$ cat src/rtl/ekf_pkg.sv
// Shared EKF stage codes, fixed-point layout and sequencer state types.
package ekf_pkg;

  localparam logic [2:0] IDLE  = 3'd0;
  localparam logic [2:0] PRD   = 3'd1;
  localparam logic [2:0] NEW   = 3'd2;
  localparam logic [2:0] UPD   = 3'd3;
  localparam logic [2:0] ASSOC = 3'd4;

  localparam int DATA_INT_BIT = 12;
  localparam int DATA_DEC_BIT = 19;

  typedef enum logic [2:0] {
    S_IDLE,
    S_PRD,
    S_PRD_WAIT,
    S_OBS,
    S_ISSUE,
    S_WAIT,
    S_DONE
  } seq_state_t;

  typedef enum logic [1:0] {
    I_IDLE,
    I_PULSE,
    I_WAIT
  } iss_state_t;

endpackage

$ cat src/rtl/ekf_stage_sequencer_if.sv
// Host command / Top stage bundle for the EKF stage sequencer.
interface ekf_stage_sequencer_if #(
  parameter int RSA_DW  = 32,
  parameter int RSA_AW  = 17,
  parameter int ROW_LEN = 10
);

  logic               odo_val;
  logic               odo_rdy;
  logic [RSA_DW-1:0]  odo_vlr;
  logic [RSA_AW-1:0]  odo_alpha;
  logic               odo_noobs;

  logic               obs_val;
  logic               obs_rdy;
  logic [RSA_DW-1:0]  obs_rk;
  logic [RSA_AW-1:0]  obs_phi;
  logic [ROW_LEN-1:0] obs_lk;
  logic               obs_new;
  logic               obs_last;

  logic [2:0]         stage_val;
  logic [2:0]         stage_rdy;

  logic [ROW_LEN-1:0] landmark_num;
  logic [ROW_LEN-1:0] l_k;
  logic [RSA_DW-1:0]  vlr;
  logic [RSA_DW-1:0]  rk;
  logic [RSA_AW-1:0]  alpha;
  logic [RSA_AW-1:0]  phi;

  logic               busy;
  logic               frame_done;
  logic               drop;
  logic               err;

  modport master (
    output odo_val, odo_vlr, odo_alpha, odo_noobs,
    output obs_val, obs_rk, obs_phi, obs_lk,
    output obs_new, obs_last, stage_rdy,
    input  odo_rdy, obs_rdy, stage_val,
    input  landmark_num, l_k, vlr, rk, alpha, phi,
    input  busy, frame_done, drop, err
  );

  modport slave (
    input  odo_val, odo_vlr, odo_alpha, odo_noobs,
    input  obs_val, obs_rk, obs_phi, obs_lk,
    input  obs_new, obs_last, stage_rdy,
    output odo_rdy, obs_rdy, stage_val,
    output landmark_num, l_k, vlr, rk, alpha, phi,
    output busy, frame_done, drop, err
  );

endinterface

$ cat src/rtl/ekf_stage_issuer.sv
// Issue-pulse / completion-wait engine; watchdog under EKF_SEQ_TIMEOUT_EN.
module ekf_stage_issuer
  import ekf_pkg::*;
#(
  parameter int PULSE_LEN = 2,
  parameter int TIMEOUT   = 4096
) (
  input  logic       clk,
  input  logic       sys_rst,
  input  logic       start,
  input  logic [2:0] code,
  input  logic [2:0] stage_rdy,
  output logic [2:0] stage_val,
  output logic       pulse_end,
  output logic       done,
  output logic       timeout
);

  localparam int PW = $clog2(PULSE_LEN + 1);

  if (PULSE_LEN < 1) begin : g_bad_pulse
    $error("PULSE_LEN must be >= 1");
  end
  if (TIMEOUT < 1) begin : g_bad_to
    $error("TIMEOUT must be >= 1");
  end

  iss_state_t     st_q, st_d;
  logic [PW-1:0]  pcnt_q, pcnt_d;
  logic [2:0]     code_q;

  assign stage_val = (st_q == I_PULSE) ? code_q : IDLE;
  assign pulse_end = (st_q == I_PULSE)
                  && (pcnt_q == PW'(PULSE_LEN - 1));
  // stage_rdy is only looked at once the pulse is over
  assign done      = (st_q == I_WAIT) && (stage_rdy == code_q);

`ifdef EKF_SEQ_TIMEOUT_EN
  localparam int TW = $clog2(TIMEOUT + 1);
  logic [TW-1:0] tcnt_q;

  always_ff @(posedge clk) begin
    if (sys_rst || st_q != I_WAIT) tcnt_q <= '0;
    else                           tcnt_q <= tcnt_q + TW'(1);
  end

  assign timeout = (st_q == I_WAIT) && !done
                && (tcnt_q == TW'(TIMEOUT - 1));
`else
  assign timeout = 1'b0;
`endif

  always_comb begin
    st_d   = st_q;
    pcnt_d = pcnt_q;
    unique case (st_q)
      I_IDLE: begin
        if (start) begin
          st_d   = I_PULSE;
          pcnt_d = '0;
        end
      end
      I_PULSE: begin
        if (pulse_end) st_d   = I_WAIT;
        else           pcnt_d = pcnt_q + PW'(1);
      end
      I_WAIT: begin
        if (done || timeout) st_d = I_IDLE;
      end
      default: st_d = I_IDLE;
    endcase
  end

  always_ff @(posedge clk) begin
    if (sys_rst) begin
      st_q   <= I_IDLE;
      pcnt_q <= '0;
      code_q <= IDLE;
    end else begin
      st_q   <= st_d;
      pcnt_q <= pcnt_d;
      if (st_q == I_IDLE && start) code_q <= code;
    end
  end

endmodule

$ cat src/rtl/ekf_stage_sequencer.sv
// Frame sequencer: odometry -> PRD, observations -> NEW/UPD, landmark count.
// Optional watchdog: define EKF_SEQ_TIMEOUT_EN.
module ekf_stage_sequencer
  import ekf_pkg::*;
#(
  parameter int RSA_DW    = 32,
  parameter int RSA_AW    = 17,
  parameter int ROW_LEN   = 10,
  parameter int MAX_LM    = 64,
  parameter int PULSE_LEN = 2,
  parameter int TIMEOUT   = 4096
) (
  input  logic                 clk,
  input  logic                 sys_rst,
  ekf_stage_sequencer_if.slave bus
);

  if (MAX_LM > (1 << ROW_LEN) - 1) begin : g_bad_cap
    $error("MAX_LM exceeds landmark index range");
  end

  seq_state_t         st_q, st_d;
  logic               odo_hs, obs_hs, full;
  logic               iss_start, iss_end;
  logic               iss_done, iss_to;
  logic [2:0]         iss_code;
  logic               drop_ev;
  logic               noobs_q, last_q, new_q, drop_q;
  logic [RSA_DW-1:0]  vlr_q, rk_q;
  logic [RSA_AW-1:0]  alpha_q, phi_q;
  logic [ROW_LEN-1:0] lk_q, lm_q;

  assign odo_hs = bus.odo_val && (st_q == S_IDLE);
  assign obs_hs = bus.obs_val && (st_q == S_OBS);
  assign full   = lm_q >= ROW_LEN'(MAX_LM);

  ekf_stage_issuer #(
    .PULSE_LEN (PULSE_LEN),
    .TIMEOUT   (TIMEOUT)
  ) u_issuer (
    .clk       (clk),
    .sys_rst   (sys_rst),
    .start     (iss_start),
    .code      (iss_code),
    .stage_rdy (bus.stage_rdy),
    .stage_val (bus.stage_val),
    .pulse_end (iss_end),
    .done      (iss_done),
    .timeout   (iss_to)
  );

  always_comb begin
    st_d      = st_q;
    iss_start = 1'b0;
    iss_code  = IDLE;
    drop_ev   = 1'b0;
    unique case (st_q)
      S_IDLE: begin
        if (odo_hs) begin
          iss_start = 1'b1;
          iss_code  = PRD;
          st_d      = S_PRD;
        end
      end
      S_PRD: begin
        if (iss_end) st_d = S_PRD_WAIT;
      end
      S_PRD_WAIT: begin
        if (iss_done)    st_d = noobs_q ? S_DONE : S_OBS;
        else if (iss_to) st_d = S_IDLE;
      end
      S_OBS: begin
        if (obs_hs) begin
          if (bus.obs_new && full) begin
            drop_ev = 1'b1;
            st_d    = bus.obs_last ? S_DONE : S_OBS;
          end else begin
            iss_start = 1'b1;
            iss_code  = bus.obs_new ? NEW : UPD;
            st_d      = S_ISSUE;
          end
        end
      end
      S_ISSUE: begin
        if (iss_end) st_d = S_WAIT;
      end
      S_WAIT: begin
        if (iss_done)    st_d = last_q ? S_DONE : S_OBS;
        else if (iss_to) st_d = S_IDLE;
      end
      S_DONE:  st_d = S_IDLE;
      default: st_d = S_IDLE;
    endcase
  end

  always_ff @(posedge clk) begin
    if (sys_rst) st_q <= S_IDLE;
    else         st_q <= st_d;
  end

  always_ff @(posedge clk) begin
    if (sys_rst) begin
      vlr_q   <= '0;
      alpha_q <= '0;
      rk_q    <= '0;
      phi_q   <= '0;
      lk_q    <= '0;
      lm_q    <= '0;
      noobs_q <= 1'b0;
      last_q  <= 1'b0;
      new_q   <= 1'b0;
      drop_q  <= 1'b0;
    end else begin
      drop_q <= drop_ev;
      if (odo_hs) begin
        vlr_q   <= bus.odo_vlr;
        alpha_q <= bus.odo_alpha;
        noobs_q <= bus.odo_noobs;
      end
      if (obs_hs) begin
        last_q <= bus.obs_last;
        // a dropped observation leaves the presented operands alone
        if (!drop_ev) begin
          rk_q  <= bus.obs_rk;
          phi_q <= bus.obs_phi;
          new_q <= bus.obs_new;
          lk_q  <= bus.obs_new ? lm_q : bus.obs_lk;
        end
      end
      if (st_q == S_WAIT && iss_done && new_q)
        lm_q <= lm_q + ROW_LEN'(1);
    end
  end

`ifdef EKF_SEQ_TIMEOUT_EN
  logic err_q;

  always_ff @(posedge clk) begin
    if (sys_rst)     err_q <= 1'b0;
    else if (odo_hs) err_q <= 1'b0;
    else if (iss_to) err_q <= 1'b1;
  end

  assign bus.err = err_q;
`else
  assign bus.err = 1'b0;
`endif

  assign bus.odo_rdy      = (st_q == S_IDLE);
  assign bus.obs_rdy      = (st_q == S_OBS);
  assign bus.busy         = (st_q != S_IDLE);
  assign bus.frame_done   = (st_q == S_DONE);
  assign bus.drop         = drop_q;
  assign bus.landmark_num = lm_q;
  assign bus.l_k          = lk_q;
  assign bus.vlr          = vlr_q;
  assign bus.alpha        = alpha_q;
  assign bus.rk           = rk_q;
  assign bus.phi          = phi_q;

endmodule
$ cat src/flat_wrapper.sv
// flat-port wrapper written by rule: the top's interface ports become plain ports
module ekf_stage_sequencer_flat import ekf_pkg::*;
#(
  parameter int RSA_DW    = 32,
  parameter int RSA_AW    = 17,
  parameter int ROW_LEN   = 10,
  parameter int MAX_LM    = 64,
  parameter int PULSE_LEN = 2,
  parameter int TIMEOUT   = 4096
)
  (clk, sys_rst, bus_odo_val, bus_odo_vlr, bus_odo_alpha, bus_odo_noobs, bus_obs_val, bus_obs_rk, bus_obs_phi, bus_obs_lk, bus_obs_new, bus_obs_last, bus_stage_rdy, bus_odo_rdy, bus_obs_rdy, bus_stage_val, bus_landmark_num, bus_l_k, bus_vlr, bus_rk, bus_alpha, bus_phi, bus_busy, bus_frame_done, bus_drop, bus_err);
  ekf_stage_sequencer_if #(.RSA_DW(RSA_DW), .RSA_AW(RSA_AW), .ROW_LEN(ROW_LEN)) bus_i ();
  input  logic clk;
  input  logic sys_rst;
  input wire logic [$bits(bus_i.odo_val)-1:0] bus_odo_val;
  input wire logic [$bits(bus_i.odo_vlr)-1:0] bus_odo_vlr;
  input wire logic [$bits(bus_i.odo_alpha)-1:0] bus_odo_alpha;
  input wire logic [$bits(bus_i.odo_noobs)-1:0] bus_odo_noobs;
  input wire logic [$bits(bus_i.obs_val)-1:0] bus_obs_val;
  input wire logic [$bits(bus_i.obs_rk)-1:0] bus_obs_rk;
  input wire logic [$bits(bus_i.obs_phi)-1:0] bus_obs_phi;
  input wire logic [$bits(bus_i.obs_lk)-1:0] bus_obs_lk;
  input wire logic [$bits(bus_i.obs_new)-1:0] bus_obs_new;
  input wire logic [$bits(bus_i.obs_last)-1:0] bus_obs_last;
  input wire logic [$bits(bus_i.stage_rdy)-1:0] bus_stage_rdy;
  output wire logic [$bits(bus_i.odo_rdy)-1:0] bus_odo_rdy;
  output wire logic [$bits(bus_i.obs_rdy)-1:0] bus_obs_rdy;
  output wire logic [$bits(bus_i.stage_val)-1:0] bus_stage_val;
  output wire logic [$bits(bus_i.landmark_num)-1:0] bus_landmark_num;
  output wire logic [$bits(bus_i.l_k)-1:0] bus_l_k;
  output wire logic [$bits(bus_i.vlr)-1:0] bus_vlr;
  output wire logic [$bits(bus_i.rk)-1:0] bus_rk;
  output wire logic [$bits(bus_i.alpha)-1:0] bus_alpha;
  output wire logic [$bits(bus_i.phi)-1:0] bus_phi;
  output wire logic [$bits(bus_i.busy)-1:0] bus_busy;
  output wire logic [$bits(bus_i.frame_done)-1:0] bus_frame_done;
  output wire logic [$bits(bus_i.drop)-1:0] bus_drop;
  output wire logic [$bits(bus_i.err)-1:0] bus_err;
  assign bus_i.odo_val = bus_odo_val;
  assign bus_i.odo_vlr = bus_odo_vlr;
  assign bus_i.odo_alpha = bus_odo_alpha;
  assign bus_i.odo_noobs = bus_odo_noobs;
  assign bus_i.obs_val = bus_obs_val;
  assign bus_i.obs_rk = bus_obs_rk;
  assign bus_i.obs_phi = bus_obs_phi;
  assign bus_i.obs_lk = bus_obs_lk;
  assign bus_i.obs_new = bus_obs_new;
  assign bus_i.obs_last = bus_obs_last;
  assign bus_i.stage_rdy = bus_stage_rdy;
  assign bus_odo_rdy = bus_i.odo_rdy;
  assign bus_obs_rdy = bus_i.obs_rdy;
  assign bus_stage_val = bus_i.stage_val;
  assign bus_landmark_num = bus_i.landmark_num;
  assign bus_l_k = bus_i.l_k;
  assign bus_vlr = bus_i.vlr;
  assign bus_rk = bus_i.rk;
  assign bus_alpha = bus_i.alpha;
  assign bus_phi = bus_i.phi;
  assign bus_busy = bus_i.busy;
  assign bus_frame_done = bus_i.frame_done;
  assign bus_drop = bus_i.drop;
  assign bus_err = bus_i.err;
  ekf_stage_sequencer #(.RSA_DW(RSA_DW), .RSA_AW(RSA_AW), .ROW_LEN(ROW_LEN), .MAX_LM(MAX_LM), .PULSE_LEN(PULSE_LEN), .TIMEOUT(TIMEOUT)) u_core (.clk(clk), .sys_rst(sys_rst), .bus(bus_i));
endmodule
$ cat config.mk
export PLATFORM = asap7
export DESIGN_NAME = ekf_stage_sequencer_flat
export DESIGN_NICKNAME = d
export VERILOG_FILES = /design/src/rtl/ekf_pkg.sv /design/src/rtl/ekf_stage_sequencer_if.sv /design/src/rtl/ekf_stage_issuer.sv /design/src/rtl/ekf_stage_sequencer.sv /design/src/flat_wrapper.sv
export SDC_FILE = /design/constraint.sdc
export NUM_CORES = 1
export LEC_CHECK = 0
export BUFFER_PORTS_ARGS = -buffer_cell BUFx2_ASAP7_75t_R
export CORE_UTILIZATION = 51
export CORNER = TC
export CTS_BUF_LIST = BUFx4_ASAP7_75t_R
export DETAILED_ROUTE_END_ITERATION = 7
export PLACE_DENSITY_LB_ADDON = 0.08
export SYNTH_ARGS = -nofsm -noshare
export SYNTH_HDL_FRONTEND = slang
export SYNTH_HIERARCHICAL = 1
export SYNTH_MINIMUM_KEEP_SIZE = 0
export SYNTH_SLANG_ARGS = --single-unit
$ cat constraint.sdc
# times in ps, capacitances in fF
create_clock -name clk -period 440 [get_ports clk]
set_input_delay 44 -clock clk [delete_from_list [all_inputs] [get_ports clk]]
set_output_delay 44 -clock clk [all_outputs]
set_load 0.5 [all_outputs]
==> run summary, run 1 <==
Entering global routing, the biggest net connects 64 pins. The total core area is 162 sq um. The beginning of the worst register-to-register path is u_core/st_q[0]. For the number of nets in the finished design, the log shows 1098. Number of port buffers: 243. Setup violations remaining at the end of the flow were counted as 0.

The post-synthesis sequential area ratio came out at 0.458. After detailed routing, the number of remaining DRC violations is 0. The max-slew violation count came out at 0.

The startpoint identified for the worst hold timing path is bus_obs_lk[8]. Type of the worst setup path: reg -> out. The synthesis-stage register bit count came out at 132.

After detailed routing, the M3 layer carries 1000 um of wire. In the synthesized netlist, the number of instances is 664. The highest-delay cell along the critical path was DFFHQNx1_ASAP7_75t_R. The layout cell share with drive strength beyond 1 is 0.541, and the number of buffers created by CTS is 17.

The post-route clock skew was 4.73 ps. Clock-pin slew was measured on the worst setup and hold paths at 23 ps. Sorting the synthesized cells by how often they occur yields INVx1_ASAP7_75t_R (133), DFFHQNx1_ASAP7_75t_R (132), AO21x1_ASAP7_75t_R (116), OA211x2_ASAP7_75t_R (116), BUFx2_ASAP7_75t_R (45). The number of gates resized after CTS was 0.

The final period utilization works out to 0.846. The summed instance area of the synthesized netlist is 84.1 sq um. Nature of the critical path endpoint: an output pin. The endpoint arrival time on the critical path came out at 328 ps.

Max-cap violations in this run came to 0. The run gives 303 as the initial detailed-routing violation count. For the final hold violation count, the log shows 0. Pin placement for this block handled 245 I/O pins. Timing would allow up to 2690 MHz. The biggest area contributor in the post-synthesis netlist is DFFHQNx1_ASAP7_75t_R. The fraction of post-synthesis cell area in the top cell type by area came out at 0.458. The worst-case IR drop observed on VDD is 2320 uV.

The number of filler cells placed in the layout is 884. The logs give 4 for the number of iterations in the first detailed-routing pass and 2 for the maximum count of clock buffers along a single path. The tools report the via count of the first global-routing pass as 7013.

TritonCTS built the clock tree. In this run the static leakage power is 108 nW. The detailed router used layers up to and including M5. The detailed-route vias per instance is 6.78. The starting density of the core came out at 0.518. Ranked by total cell area, the synthesized netlist is headed by DFFHQNx1_ASAP7_75t_R (46%), OA211x2_ASAP7_75t_R (16%), AO21x1_ASAP7_75t_R (12%). In this run the number of H-tree levels came out at 4. Setup repair after global routing left no endpoint under its margin. The mean instance size in the synthesized netlist was 0.127 sq um. The signal on the critical path passes through AND3x1, BUFx3, INVx1, BUFx2. The total overflow left after global routing is 0. The async set or reset register ratio after synthesis came out at 0. The kind of path behind the tightest hold check was in -> reg. The final period demand of the worst path is 372 ps, and the transition time at the pin with the least slew margin is 183 ps. The biggest cell delay along the critical path is 95 ps.

The area growth from synthesis to layout is 31.7%. For the total number of placement rows, the log shows 47. In this run the clock root is driven by a BUFx4_ASAP7_75t_R. The clock latency on the worst-skew pair was 73 ps; the placed cell area was 101 sq um. Worst slew margin relative to its limit: 0.427. The most frequent cell after synthesis was INVx1_ASAP7_75t_R. Along the worst path, the maximum fanout reaches 53. The most used flip-flop cell after synthesis was DFFHQNx1_ASAP7_75t_R. The finished cells cover 111 sq um.

The congestion estimate from routability-driven global placement came to 0.581. For the final routed database, the setup TNS stands at 0 ps. The post-synthesis cell type count was 35; the required time of the critical path was 396 ps.

The first global-routing pass estimated 3350 um of wire. Measured along the x axis, the die boundary spans 14.8 um. The run finished with clean final reports. Dividing total power by cell area gives a power density of 7770 nW/um^2. The repair_antennas step left the layout with diodes totalling 0. Wire segments on M4 add up to 199 um in the final route.

The die outline height is 14.8 um. The run gives 0.116 as the total global-route track usage. In this run the worst setup path begins at u_core/st_q[0]. The detail route stage leaves a number of antenna-violating nets equal to 0. The run gives 790 um as the routed length on M2. The run gives 2130 um as the total routed wirelength. The count of synthesis-stage warnings from yosys is 34. For this design, the sink count on the clock tree is 132. The tools report the half-perimeter wire length after detailed placement as 1460 um. Detailed routing inserted a total of 7359 vias. Dividing the detail-routed wire length by the instance count gives 1.96 um. The total die area came out at 220 sq um. The kind of start point of the critical path is a flop.
-- path summary, 6_finish.rpt --
| check | end | slack (ps) | cells after the start |
|---|---|---|---|
| worst max-delay path | bus_busy | 68 | 4 |
| worst max register to register | u_core/bus.rk[13] | 93 | 5 |
| worst min-delay path | u_core/bus.l_k[8] | 9 | 3 |
| worst min register to register | u_core/bus.landmark_num[2] | 73 | 2 |
-- critical path, delay by kind of cell (launching register included) --
kind / cells / cell delay (ps)
simple gates: 1 / 43
flops: 1 / 95
buf+inv: 3 / 106
-- cell usage in the layout (no fill, tap or decap), types with 7 or more instances in the layout --
master / Yosys / layout
NOR2x1_ASAP7_75t_R: 10 / 10
AO32x1_ASAP7_75t_R: 8 / 8
BUFx3_ASAP7_75t_R: 2 / 7
AND3x1_ASAP7_75t_R: 13 / 13
DFFHQNx1_ASAP7_75t_R: 132 / 132
NAND2x1_ASAP7_75t_R: 15 / 15
OA211x2_ASAP7_75t_R: 116 / 116
BUFx2_ASAP7_75t_R: 45 / 343
BUFx4_ASAP7_75t_R: 0 / 18
INVx2_ASAP7_75t_R: 2 / 11
AO21x1_ASAP7_75t_R: 116 / 116
INVx1_ASAP7_75t_R: 133 / 132
AND2x2_ASAP7_75t_R: 16 / 16
-- layout make-up --
cell class | instances | area, sq um | share of cell area
Clock inverter | 13 | 0.860 | 0.00777
Sequential cell | 132 | 38.5 | 0.348
Tie cell | 3 | 0.131 | 0.00118
Timing Repair Buffer | 351 | 25.8 | 0.233
Inverter | 138 | 6.17 | 0.0557
Clock buffer | 18 | 1.84 | 0.0166
Multi-Input combinational cell | 337 | 34.8 | 0.314
Tap cell | 94 | 2.74 | 0.0247
-- through the flow --
stage | hold slack, ps | total power (W) | worst slack, ps | cells | utilization
global placement | 70.1 | 0.000646 | 103 | 955 | 0.620
floorplan | 41.1 | 0.000590 | 118 | 665 | -
finish | 9.18 | 0.000861 | 67.6 | 1086 | 0.682
detailed placement | 71.9 | 0.000649 | 96.1 | 955 | 0.620
CTS | 0.130 | 0.000862 | 66.0 | 1082 | 0.680
global route | 3.65 | 0.000886 | 55.1 | 1086 | 0.682
-- kinds of logic (layout without fill, tap and decap cells) --
kind of cell / count (synthesis) / count (layout) / share of synthesized area
compound gates: 250 / 250 / 0.308
xor+xnor: 8 / 8 / 0.0160
buf+inv: 193 / 520 / 0.128
flops: 132 / 132 / 0.458
other cells: 2 / 3 / 0.00104
simple gates: 79 / 79 / 0.0895
-- routing by layer --
metal / track usage / up-vias
M1: - / 2868
M2: 0.255 / 3760
M3: 0.220 / 570
M4: 0.0377 / 161
M5: 0.0547 / 0
M6: 0 / 0
M7: 0 / -
-- sequential cells by signal (all words and copies together) (netlist names) --
signal / cells
u_core/new_q: 1
u_core/bus.rk: 32
u_core/u_issuer/code_q: 3
u_core/st_q: 3
u_core/u_issuer/st_q: 2
u_core/noobs_q: 1
u_core/bus.vlr: 32
u_core/bus.drop: 1
u_core/bus.alpha: 17
u_core/bus.l_k: 10
u_core/bus.phi: 17
u_core/bus.landmark_num: 10
u_core/u_issuer/pcnt_q: 2
u_core/last_q: 1
-- report_power, final --
part           total, W  leakage [nW]  internal (W)  switching, W
Combinational  0.000229          75.3      0.000127      0.000101
Clock          0.000210          2.99     0.0000820      0.000128
Sequential     0.000422          29.3      0.000405     0.0000170
Total          0.000861           108      0.000614      0.000246
-- timing repair --
item,CTS,global route
hold buffers,96,4
setup buffers,0,0
endpoints found under the hold margin,96,4
No activity file was read; power rests on OpenSTA's default activity.
==> run 2, diff against run 1 <==
--- a/config.mk
+++ b/config.mk
@@ -5,6 +5,7 @@
 export SDC_FILE = /design/constraint.sdc
 export NUM_CORES = 1
 export LEC_CHECK = 0
+export ABC_AREA = 1
 export BUFFER_PORTS_ARGS = -buffer_cell BUFx2_ASAP7_75t_R
 export CORE_UTILIZATION = 51
 export CORNER = TC
==> constraint.sdc (replaced) <==
# times in ps, capacitances in fF
create_clock -name clk -period 360 [get_ports clk]
set_input_delay 36 -clock clk [delete_from_list [all_inputs] [get_ports clk]]
set_output_delay 36 -clock clk [all_outputs]
set_load 0.5 [all_outputs]
==> run 2 against run 1 <==
- non-clock buffer count is 60 higher
- critical endpoint is now u_core/bus.landmark_num[4]
- clock skew increased by 0.58 ps
- cell count up 8.5%
- worst setup slack got worse by 42 ps
- first-iteration DRC count fell by 34%
- register-to-register slack got worse by 67 ps
- routed wire length down 6.3%
- global-route usage decreased by 0.85 points
==> run summary, run 2 <==
The tools report the endpoint arrival time on the critical path as 396 ps (+67 ps). TritonCTS built the clock tree. The post-route DRC violation count was 0 (unchanged); the summed instance area of the synthesized netlist was 88.5 sq um (+5.3%). Counting I/O delays and the setup requirement, the final critical path takes 334 ps.

The count of vias placed by the detailed router came out at 7123 (-3.2%). Commonest non-fill, non-tap cell in the layout: BUFx2_ASAP7_75t_R. The die outline height came out at 15.2 um (+2.3%).

The synthesis-stage register bit count was 132 (unchanged); the wire length on M4 was 169 um (-15%). The layout cell share with drive strength beyond 1 is 0.496 (-0.0450). The clock sink count is 132 (unchanged), and the post-synthesis cell type count is 30 (-14%). The post-route core utilization is 0.704 (+0.0225).

The fraction of post-synthesis cell area in the top cell type by area was 0.435 (-0.0229); the growth of design area from synthesis to finish was 35.3%. The placer's final routability congestion estimate is 0.559 (-3.9%), and the wire length per cell after detailed routing is 1.69 um (-14%). For the post-route clock skew, the log shows 5.31 ps (+0.578 ps). The CTS clock-pin slew for the worst setup and hold paths came out at 26 ps (+3 ps). The largest driver fanout on the critical path works out to 7 (-87%). Pin count of the biggest net entering global routing: 54 (-16%). I/O pin total: 245 (unchanged). The combinational share of power is 0.355 (+0.089), and the total number of placement rows is 48 (+2.1%). The async set or reset register ratio after synthesis was 0 (unchanged); the total of max-cap violations was 0 (unchanged).

The final period utilization was 0.928. On the critical path, the stage with the largest delay is an instance of DFFHQNx1_ASAP7_75t_R. The flow ran to the end, and the final reports show no timing, DRC or antenna violations.

The peak supply drop was 4410 uV (+90%); the part of the power in the clock network was 0.196 (-0.047). The via count of the first global-routing pass is 7157 (+2.1%). The most frequent cell after synthesis is INVx1_ASAP7_75t_R. Final hold violation count: 0 (unchanged). The starting density of the core was 0.520 (+0.00276). The mean instance size in the synthesized netlist works out to 0.130 sq um (+2.8%). The logs give 105 sq um (+4.2%) for the placed cell area and 0.435 (-0.0229) for the post-synthesis sequential area ratio. By area the synthesized netlist is led by DFFHQNx1_ASAP7_75t_R (43%), AOI21x1_ASAP7_75t_R (9.6%), NAND2x1_ASAP7_75t_R (8.3%). The global-route congestion overflow total was 0 (unchanged). The critical path is of the reg -> reg type.

The leakage dissipation came out at 106 nW (-1.4%). The worst slew margin relative to its limit was 0.443 (+0.0163); the count of final setup violators was 0 (unchanged). The maximum count of clock buffers along a single path is 2 (unchanged).

The tools report the required time of the critical path as 421 ps (+25 ps). Setup repair after global routing left no endpoint under its margin. The count of H-tree levels built during CTS came out at 4 (unchanged). The tree is rooted in a BUFx4_ASAP7_75t_R.

The internal power summed over all cells is 0.000935 W (+52%), and the biggest cell delay along the critical path is 68 ps (-27 ps). The worst setup path is launched from a flop. The number of instances in the synthesized netlist was 680 (+2.4%); the worst path buffer plus inverter count was 2 (-1). The power density of the placed cells was 12000 nW/um^2 (+54%). The critical path goes through XOR2x2, NAND2x1, NOR2x1, AND2x2, INVx1, OR2x2, NOR3x1, INVx1, NAND2x1, AND3x1. Timing would allow up to 2990 MHz. The post-route standard cell area excluding fillers was 120 sq um (+8.2%); the area used by multi-input combinational logic was 38.2 sq um (+9.9%). The total die area came out at 230 sq um (+4.6%).

The sequential group share of total power is 0.449 (-0.042), and the number of iterations in the first detailed-routing pass is 4 (unchanged). Clock latency on the worst-skew pair: 74 ps (about the same). Post-synthesis cell type with the largest combined area: DFFHQNx1_ASAP7_75t_R.

Power consumption: 0.00144 W (+67%). The total routed wirelength was 2000 um (-6.3%); the count of synthesis-stage warnings from yosys was 34 (unchanged). Sorting the synthesized cells by how often they occur yields INVx1_ASAP7_75t_R (137), DFFHQNx1_ASAP7_75t_R (132), NAND2x1_ASAP7_75t_R (84). The logs give 0 (unchanged) for the total inserted antenna cells and 201 (-34%) for the initial detailed-routing violation count. Most used flip-flop cell after synthesis: DFFHQNx1_ASAP7_75t_R. The M3 routed wirelength is 971 um (-3.3%). The max-slew violation count is 0 (unchanged), and the net switching fraction of the power is 0.350 (+0.0636).

Kind of cell adding the most delay to the critical path: simple AND/OR/NAND/NOR gates. The number of buffers created by CTS came out at 17 (unchanged). STA classifies the critical path endpoint as a flop.

Detailed-route vias per instance: 6.05 (-11%). The tools report the switching power total as 0.000502 W (+100%). The run gives 38.5 sq um (unchanged) as the sequential cell area. The number of port buffers was 243 (unchanged); the die width was 15.2 um (+2.3%). The tools report the total core area as 170 sq um (+4.7%).

The library cells used most frequently in the layout, excluding fill and tap cells, are BUFx2_ASAP7_75t_R (402), INVx1_ASAP7_75t_R (136), DFFHQNx1_ASAP7_75t_R (132). The transition time at the pin with the least slew margin was 178 ps (-5.23 ps). The run gives 841 (-4.9%) as the number of filler cells placed in the layout. Final antenna-violating net count: 0 (unchanged).

The sum of negative setup slack was 0 ps (unchanged). The kind of path behind the tightest hold check was in -> reg. The run gives 3210 um (-4.1%) as the first-pass GRT wire length. The half-perimeter wire length after detailed placement is 1430 um (-2.6%), and the routed length on M2 is 726 um (-8.1%). The total global-route track usage is 0.107 (-0.00849), and the number of nets in the finished design is 1187 (+8.1%).
run 2: tightest hold or removal path, cell delays in order:
cell and delay [ps]:
BUFx2_ASAP7_75t_R 18, OAI21x1_ASAP7_75t_R 9, INVx1_ASAP7_75t_R 7, AO21x1_ASAP7_75t_R 18, AOI21x1_ASAP7_75t_R 8
run 2: kinds of logic (layout without fill, tap and decap cells):
group / count (synthesis) / after routing / synth area share
AOI/OAI and AO/OA: 216 / 216 / 0.276
xor gates and xnor gates: 3 / 3 / 0.00544
buffers and inverters: 186 / 587 / 0.133
DFF: 132 / 132 / 0.435
other: 2 / 3 / 0.000988
and+or+nand+nor: 141 / 141 / 0.150
run 2: path summary, 6_finish.rpt:
| path | slack (ps) | endpoint | depth (start not counted) | from |
|---|---|---|---|---|
| hold reg to reg | 52 | u_core/bus.rk[2] | 1 | u_core/bus.rk[2] |
| setup reg to reg | 26 | u_core/bus.landmark_num[4] | 10 | u_core/u_issuer/code_q[0] |
| setup / recovery | 26 | u_core/bus.landmark_num[4] | 10 | u_core/u_issuer/code_q[0] |
| hold / removal | 6 | u_core/u_issuer/code_q[0] | 5 | bus_obs_new |
run 2: power groups by stage:
stage	Sequential [W]	Combinational (W)	Clock (W)
final	0.000645	0.000510	0.000282
after global routing	0.000651	0.000537	0.000300
after CTS	0.000645	0.000510	0.000287
after detailed placement	0.000665	0.000479	0
after global placement	0.000663	0.000471	0
after floorplan	0.000658	0.000380	0
run 2: metal layers:
layer / global-route usage / part of all wire / vias to the layer above
M7: 0 / 0 / -
M4: 0.0352 / 0.085 / 157
M3: 0.218 / 0.49 / 419
M5: 0.0476 / 0.064 / 0
M2: 0.222 / 0.36 / 3623
M6: 0 / 0 / 0
M1: - / - / 2924
run 2: timing repair:
action	in CTS	in global routing
hold buffers	159	0
resized for setup	0	0
hold endpoints to repair	111	0
setup buffers	0	0
run 2: final cells by class:
type | count | share of cell area
clock inverters | 15 | 0.0127
inverters | 144 | 0.0543
well taps | 96 | 0.0234
repair buffers | 411 | 0.254
tie cells | 3 | 0.00110
flip-flops and latches | 132 | 0.321
multi-input cells | 360 | 0.319
clock buffers | 17 | 0.0145
run 2: per-stage QoR:
step | setup slack (ps) | hold slack, ps | cells
2_1_floorplan | 43.8 | 42.3 | 681
3_3_place_gp | 30.7 | 52.7 | 987
3_5_place_dp | 28.6 | 53.0 | 987
4_1_cts | 25.5 | 1.87 | 1178
5_1_grt | 10.9 | 0.561 | 1178
6_report | 25.7 | 6.35 | 1178
==> run 3, diff against run 2 <==
--- a/config.mk
+++ b/config.mk
@@ -14,6 +14,4 @@
 export PLACE_DENSITY_LB_ADDON = 0.08
 export SYNTH_ARGS = -nofsm -noshare
 export SYNTH_HDL_FRONTEND = slang
-export SYNTH_HIERARCHICAL = 1
-export SYNTH_MINIMUM_KEEP_SIZE = 0
 export SYNTH_SLANG_ARGS = --single-unit
==> run 3 against run 2 <==
- utilization rose by 0.48 points
- clock power decreased by 3%
- synthesized area increased by 0.40%
- flip-flop and latch count shrank 1
- synthesized cell count is 4.4% higher
- die area rose by 0.34%
==> run summary, run 3 <==
The run finished with clean final reports. The tools report the nature of the critical path endpoint as a flop. The half-perimeter wire length after detailed placement came out at 1520 um (+6.4%).

By startpoint and endpoint, the worst setup path is classified as reg -> reg. The biggest cell delay along the critical path was 86 ps (+18 ps); the sequential cell area was 38.2 sq um (-0.76%). The final period demand of the worst path was 328 ps (-6.37 ps).

TritonCTS built the clock tree. The total routed wirelength is 2150 um (+7.5%). The path class of the tightest hold or removal check is in -> reg. Walking the worst path, the cells encountered are INVx2, NAND3x2, NOR2x2, BUFx6f, AO21x1, AOI21x1.

The post-synthesis cell type with the largest combined area was DFFHQNx1_ASAP7_75t_R. The mean instance size in the synthesized netlist came out at 0.125 sq um (-3.8%). The die width came out at 15.2 um (+0.17%). STA classifies the critical path startpoint as a flop. The tools report the post-synthesis cell type count as 30 (unchanged). The count of synthesis-stage warnings from yosys is 1 (-97%), and the post-synthesis sequential area ratio is 0.430 (-0.00499).

The post-route clock skew came out at 4.62 ps (-0.694 ps). The final period utilization was 0.911 (-0.0177); the count of final setup violators was 0 (unchanged). The tools report the clock latency on the worst-skew pair as 73 ps (about the same). The tools report the post-route DRC violation count as 0 (unchanged).

The summed instance area of the synthesized netlist was 88.9 sq um (+0.40%); the M3 routed wirelength was 1010 um (+3.5%). The power density of the placed cells was 11200 nW/um^2 (-6.6%); the number of buffers created by CTS was 17 (unchanged). The maximum count of clock buffers along a single path is 2 (unchanged).

The synthesis-stage register bit count was 131 (-0.76%); the first-pass GRT wire length was 3350 um (+4.5%). The run gives 4 (unchanged) as the count of H-tree levels built during CTS. The total die area came out at 231 sq um (+0.34%). The die outline height was 15.2 um (+0.17%); the layout cell share with drive strength beyond 1 was 0.614 (+0.118). The logs give 7420 (+4.2%) for the count of vias placed by the detailed router and 245 (unchanged) for the I/O pin total.

The transition time at the pin with the least slew margin is 158 ps (-20.4 ps). The number of port buffers is 242 (-0.41%), and the leakage dissipation is 117 nW (+11%). The wire length per cell after detailed routing was 1.79 um (+5.7%); the via count of the first global-routing pass was 7241 (+1.2%).

Pin count of the biggest net entering global routing: 63 (+17%). The most used flip-flop cell after synthesis was DFFHQNx1_ASAP7_75t_R. The area used by multi-input combinational logic is 40.2 sq um (+5.4%), and the total core area is 170 sq um (unchanged). The logs give 3050 MHz (+1.9%) for the achievable clock frequency and 32.1 ps (+6.37 ps) for the post-layout worst setup margin.

The logs give 0 (unchanged) for the post-CTS setup buffer count and 0 (unchanged) for the final hold violation count. The fraction of post-synthesis cell area in the top cell type by area came out at 0.430 (-0.00499). For the count of instances resized after the clock tree is built, the log shows 0 (unchanged). Among all cell types in the netlist, the one instantiated most often is OA21x2_ASAP7_75t_R. The largest driver fanout on the critical path is 62 (+55), and the clock sink count is 131 (-0.76%). The tools report the max-slew violation count as 0 (unchanged). Leaving out fill and tap cells, the most frequent cell in the layout is BUFx2_ASAP7_75t_R. The logs give 147 (-7.5%) for the number of buffers added to fix hold violations after cts and 387 ps (-9 ps) for the endpoint arrival time on the critical path. The CTS clock-pin slew for the worst setup and hold paths was 24 ps (-2 ps); the final antenna-violating net count was 0 (unchanged). The worst slew margin relative to its limit came out at 0.507 (+0.0639).

Total global-route track usage: 0.112 (+0.00497). Setup repair after global routing left no endpoint under its margin. The slowest stage of the critical path belongs to the cell DFFHQNx1_ASAP7_75t_R. Detailed-route vias per instance: 6.19 (+2.4%).

The logs give 0.523 (+0.00206) for the starting density of the core and 3 (-1) for the number of iterations in the first detailed-routing pass. The top layer reached by signal wires is M5. For the number of nets in the finished design, the log shows 1207 (+1.7%).

Yosys attributes the largest share of cell area to DFFHQNx1_ASAP7_75t_R (43%), OA21x2_ASAP7_75t_R (24%), INVx1_ASAP7_75t_R (6.9%). The run gives 3360 uV (-24%) as the peak supply drop. For the total inserted antenna cells, the log shows 0 (unchanged).

The sum of negative setup slack was 0 ps (unchanged); the total of max-cap violations was 0 (unchanged). For the global-route congestion overflow total, the log shows 0 (unchanged). The logs give 419 ps (-2 ps) for the required time of the critical path and 61.8 ps (+33.2 ps) for the minimum setup slack after placement. The run gives 873 (+3.8%) as the number of filler cells placed in the layout. The logs give 48 (unchanged) for the total number of placement rows and 710 (+4.4%) for the number of instances in the synthesized netlist. The logs give 243 um (+44%) for the wire length on M4 and 764 um (+5.2%) for the routed length on M2. The run gives 0.581 (+3.9%) as the placer's final routability congestion estimate.

By count the netlist is led by OA21x2_ASAP7_75t_R (213), INVx1_ASAP7_75t_R (140), DFFHQNx1_ASAP7_75t_R (131). In this run the clock root is driven by a BUFx4_ASAP7_75t_R. The initial detailed-routing violation count was 123 (-39%). The top cell types in the final layout, fill and taps aside, are BUFx2_ASAP7_75t_R (392), OA21x2_ASAP7_75t_R (213), INVx1_ASAP7_75t_R (139). The async set or reset register ratio after synthesis was 0 (unchanged); the growth of design area from synthesis to finish was 35.7%.
run 3: cell count changes in the layout (fill, tap and decap cells not counted), moves of 4 or more:
cell	delta
OR2x2_ASAP7_75t_R	-4
NAND2x1_ASAP7_75t_R	-37
OAI21x1_ASAP7_75t_R	-47
NOR2x1_ASAP7_75t_R	+12
OA211x2_ASAP7_75t_R	-50
AOI21x1_ASAP7_75t_R	-49
BUFx2_ASAP7_75t_R	-10
NAND2x2_ASAP7_75t_R	-4
XOR2x2_ASAP7_75t_R	+4
OA21x2_ASAP7_75t_R	+200
run 3: cells by family after synthesis:
logic type / Yosys count / synth area share
other cells: 1 / 0.000492
compound gates: 267 / 0.311
buf+inv: 189 / 0.117
xor+xnor: 8 / 0.0144
simple gates: 114 / 0.127
flops: 131 / 0.430
run 3: cell type report:
| cell class | instances | area share |
|---|---|---|
| Timing Repair Buffer | 403 | 0.247 |
| Tie cell | 2 | 0.000725 |
| Clock inverter | 14 | 0.00907 |
| Tap cell | 96 | 0.0232 |
| Clock buffer | 18 | 0.0152 |
| Multi-Input combinational cell | 389 | 0.334 |
| Sequential cell | 131 | 0.317 |
| Inverter | 145 | 0.0542 |
run 3: critical path: cells and delay by family, from the launching register on:
family                 cells  cell delay [ps]
DFF                        1               86
and+or+nand+nor            2               53
buffers and inverters      2               65
AOI/OAI and AO/OA          2               63
run 3: through the flow:
step	cell area [sq um]	utilization	total power, W	hold slack [ps]	cells
after global routing	121	0.709	0.00140	9.16	1198
after CTS	120	0.708	0.00136	0.0209	1195
final	121	0.709	0.00135	12.2	1198
after detailed placement	107	0.628	0.00107	53.1	1016
after global placement	107	0.628	0.00106	52.9	1016
after floorplan	88.9	-	0.000951	46.8	711
run 3: layer usage:
| metal | vias up | global-route usage |
|---|---|---|
| M1 | 2997 | - |
| M2 | 3806 | 0.227 |
| M3 | 475 | 0.224 |
| M4 | 142 | 0.0493 |
| M5 | 0 | 0.0493 |
| M6 | 0 | 0 |
| M7 | - | 0 |
run 3: worst paths after layout:
check                     from                 to  slack (ps)  depth (start not counted)
max             u_core.st_q[0]  u_core.bus.l_k[4]          32                          6
min                bus_obs_val    u_core.bus.drop          12                          4
max reg2reg     u_core.st_q[0]  u_core.bus.l_k[4]          32                          6
min reg2reg  u_core.bus.l_k[5]  u_core.bus.l_k[5]          52                          1
run 3: power breakdown:
group | total, W | switching, W | internal [W]
sequential | 0.000589 | 0.0000331 | 0.000556
combinational | 0.000490 | 0.000245 | 0.000245
clock | 0.000273 | 0.000168 | 0.000105
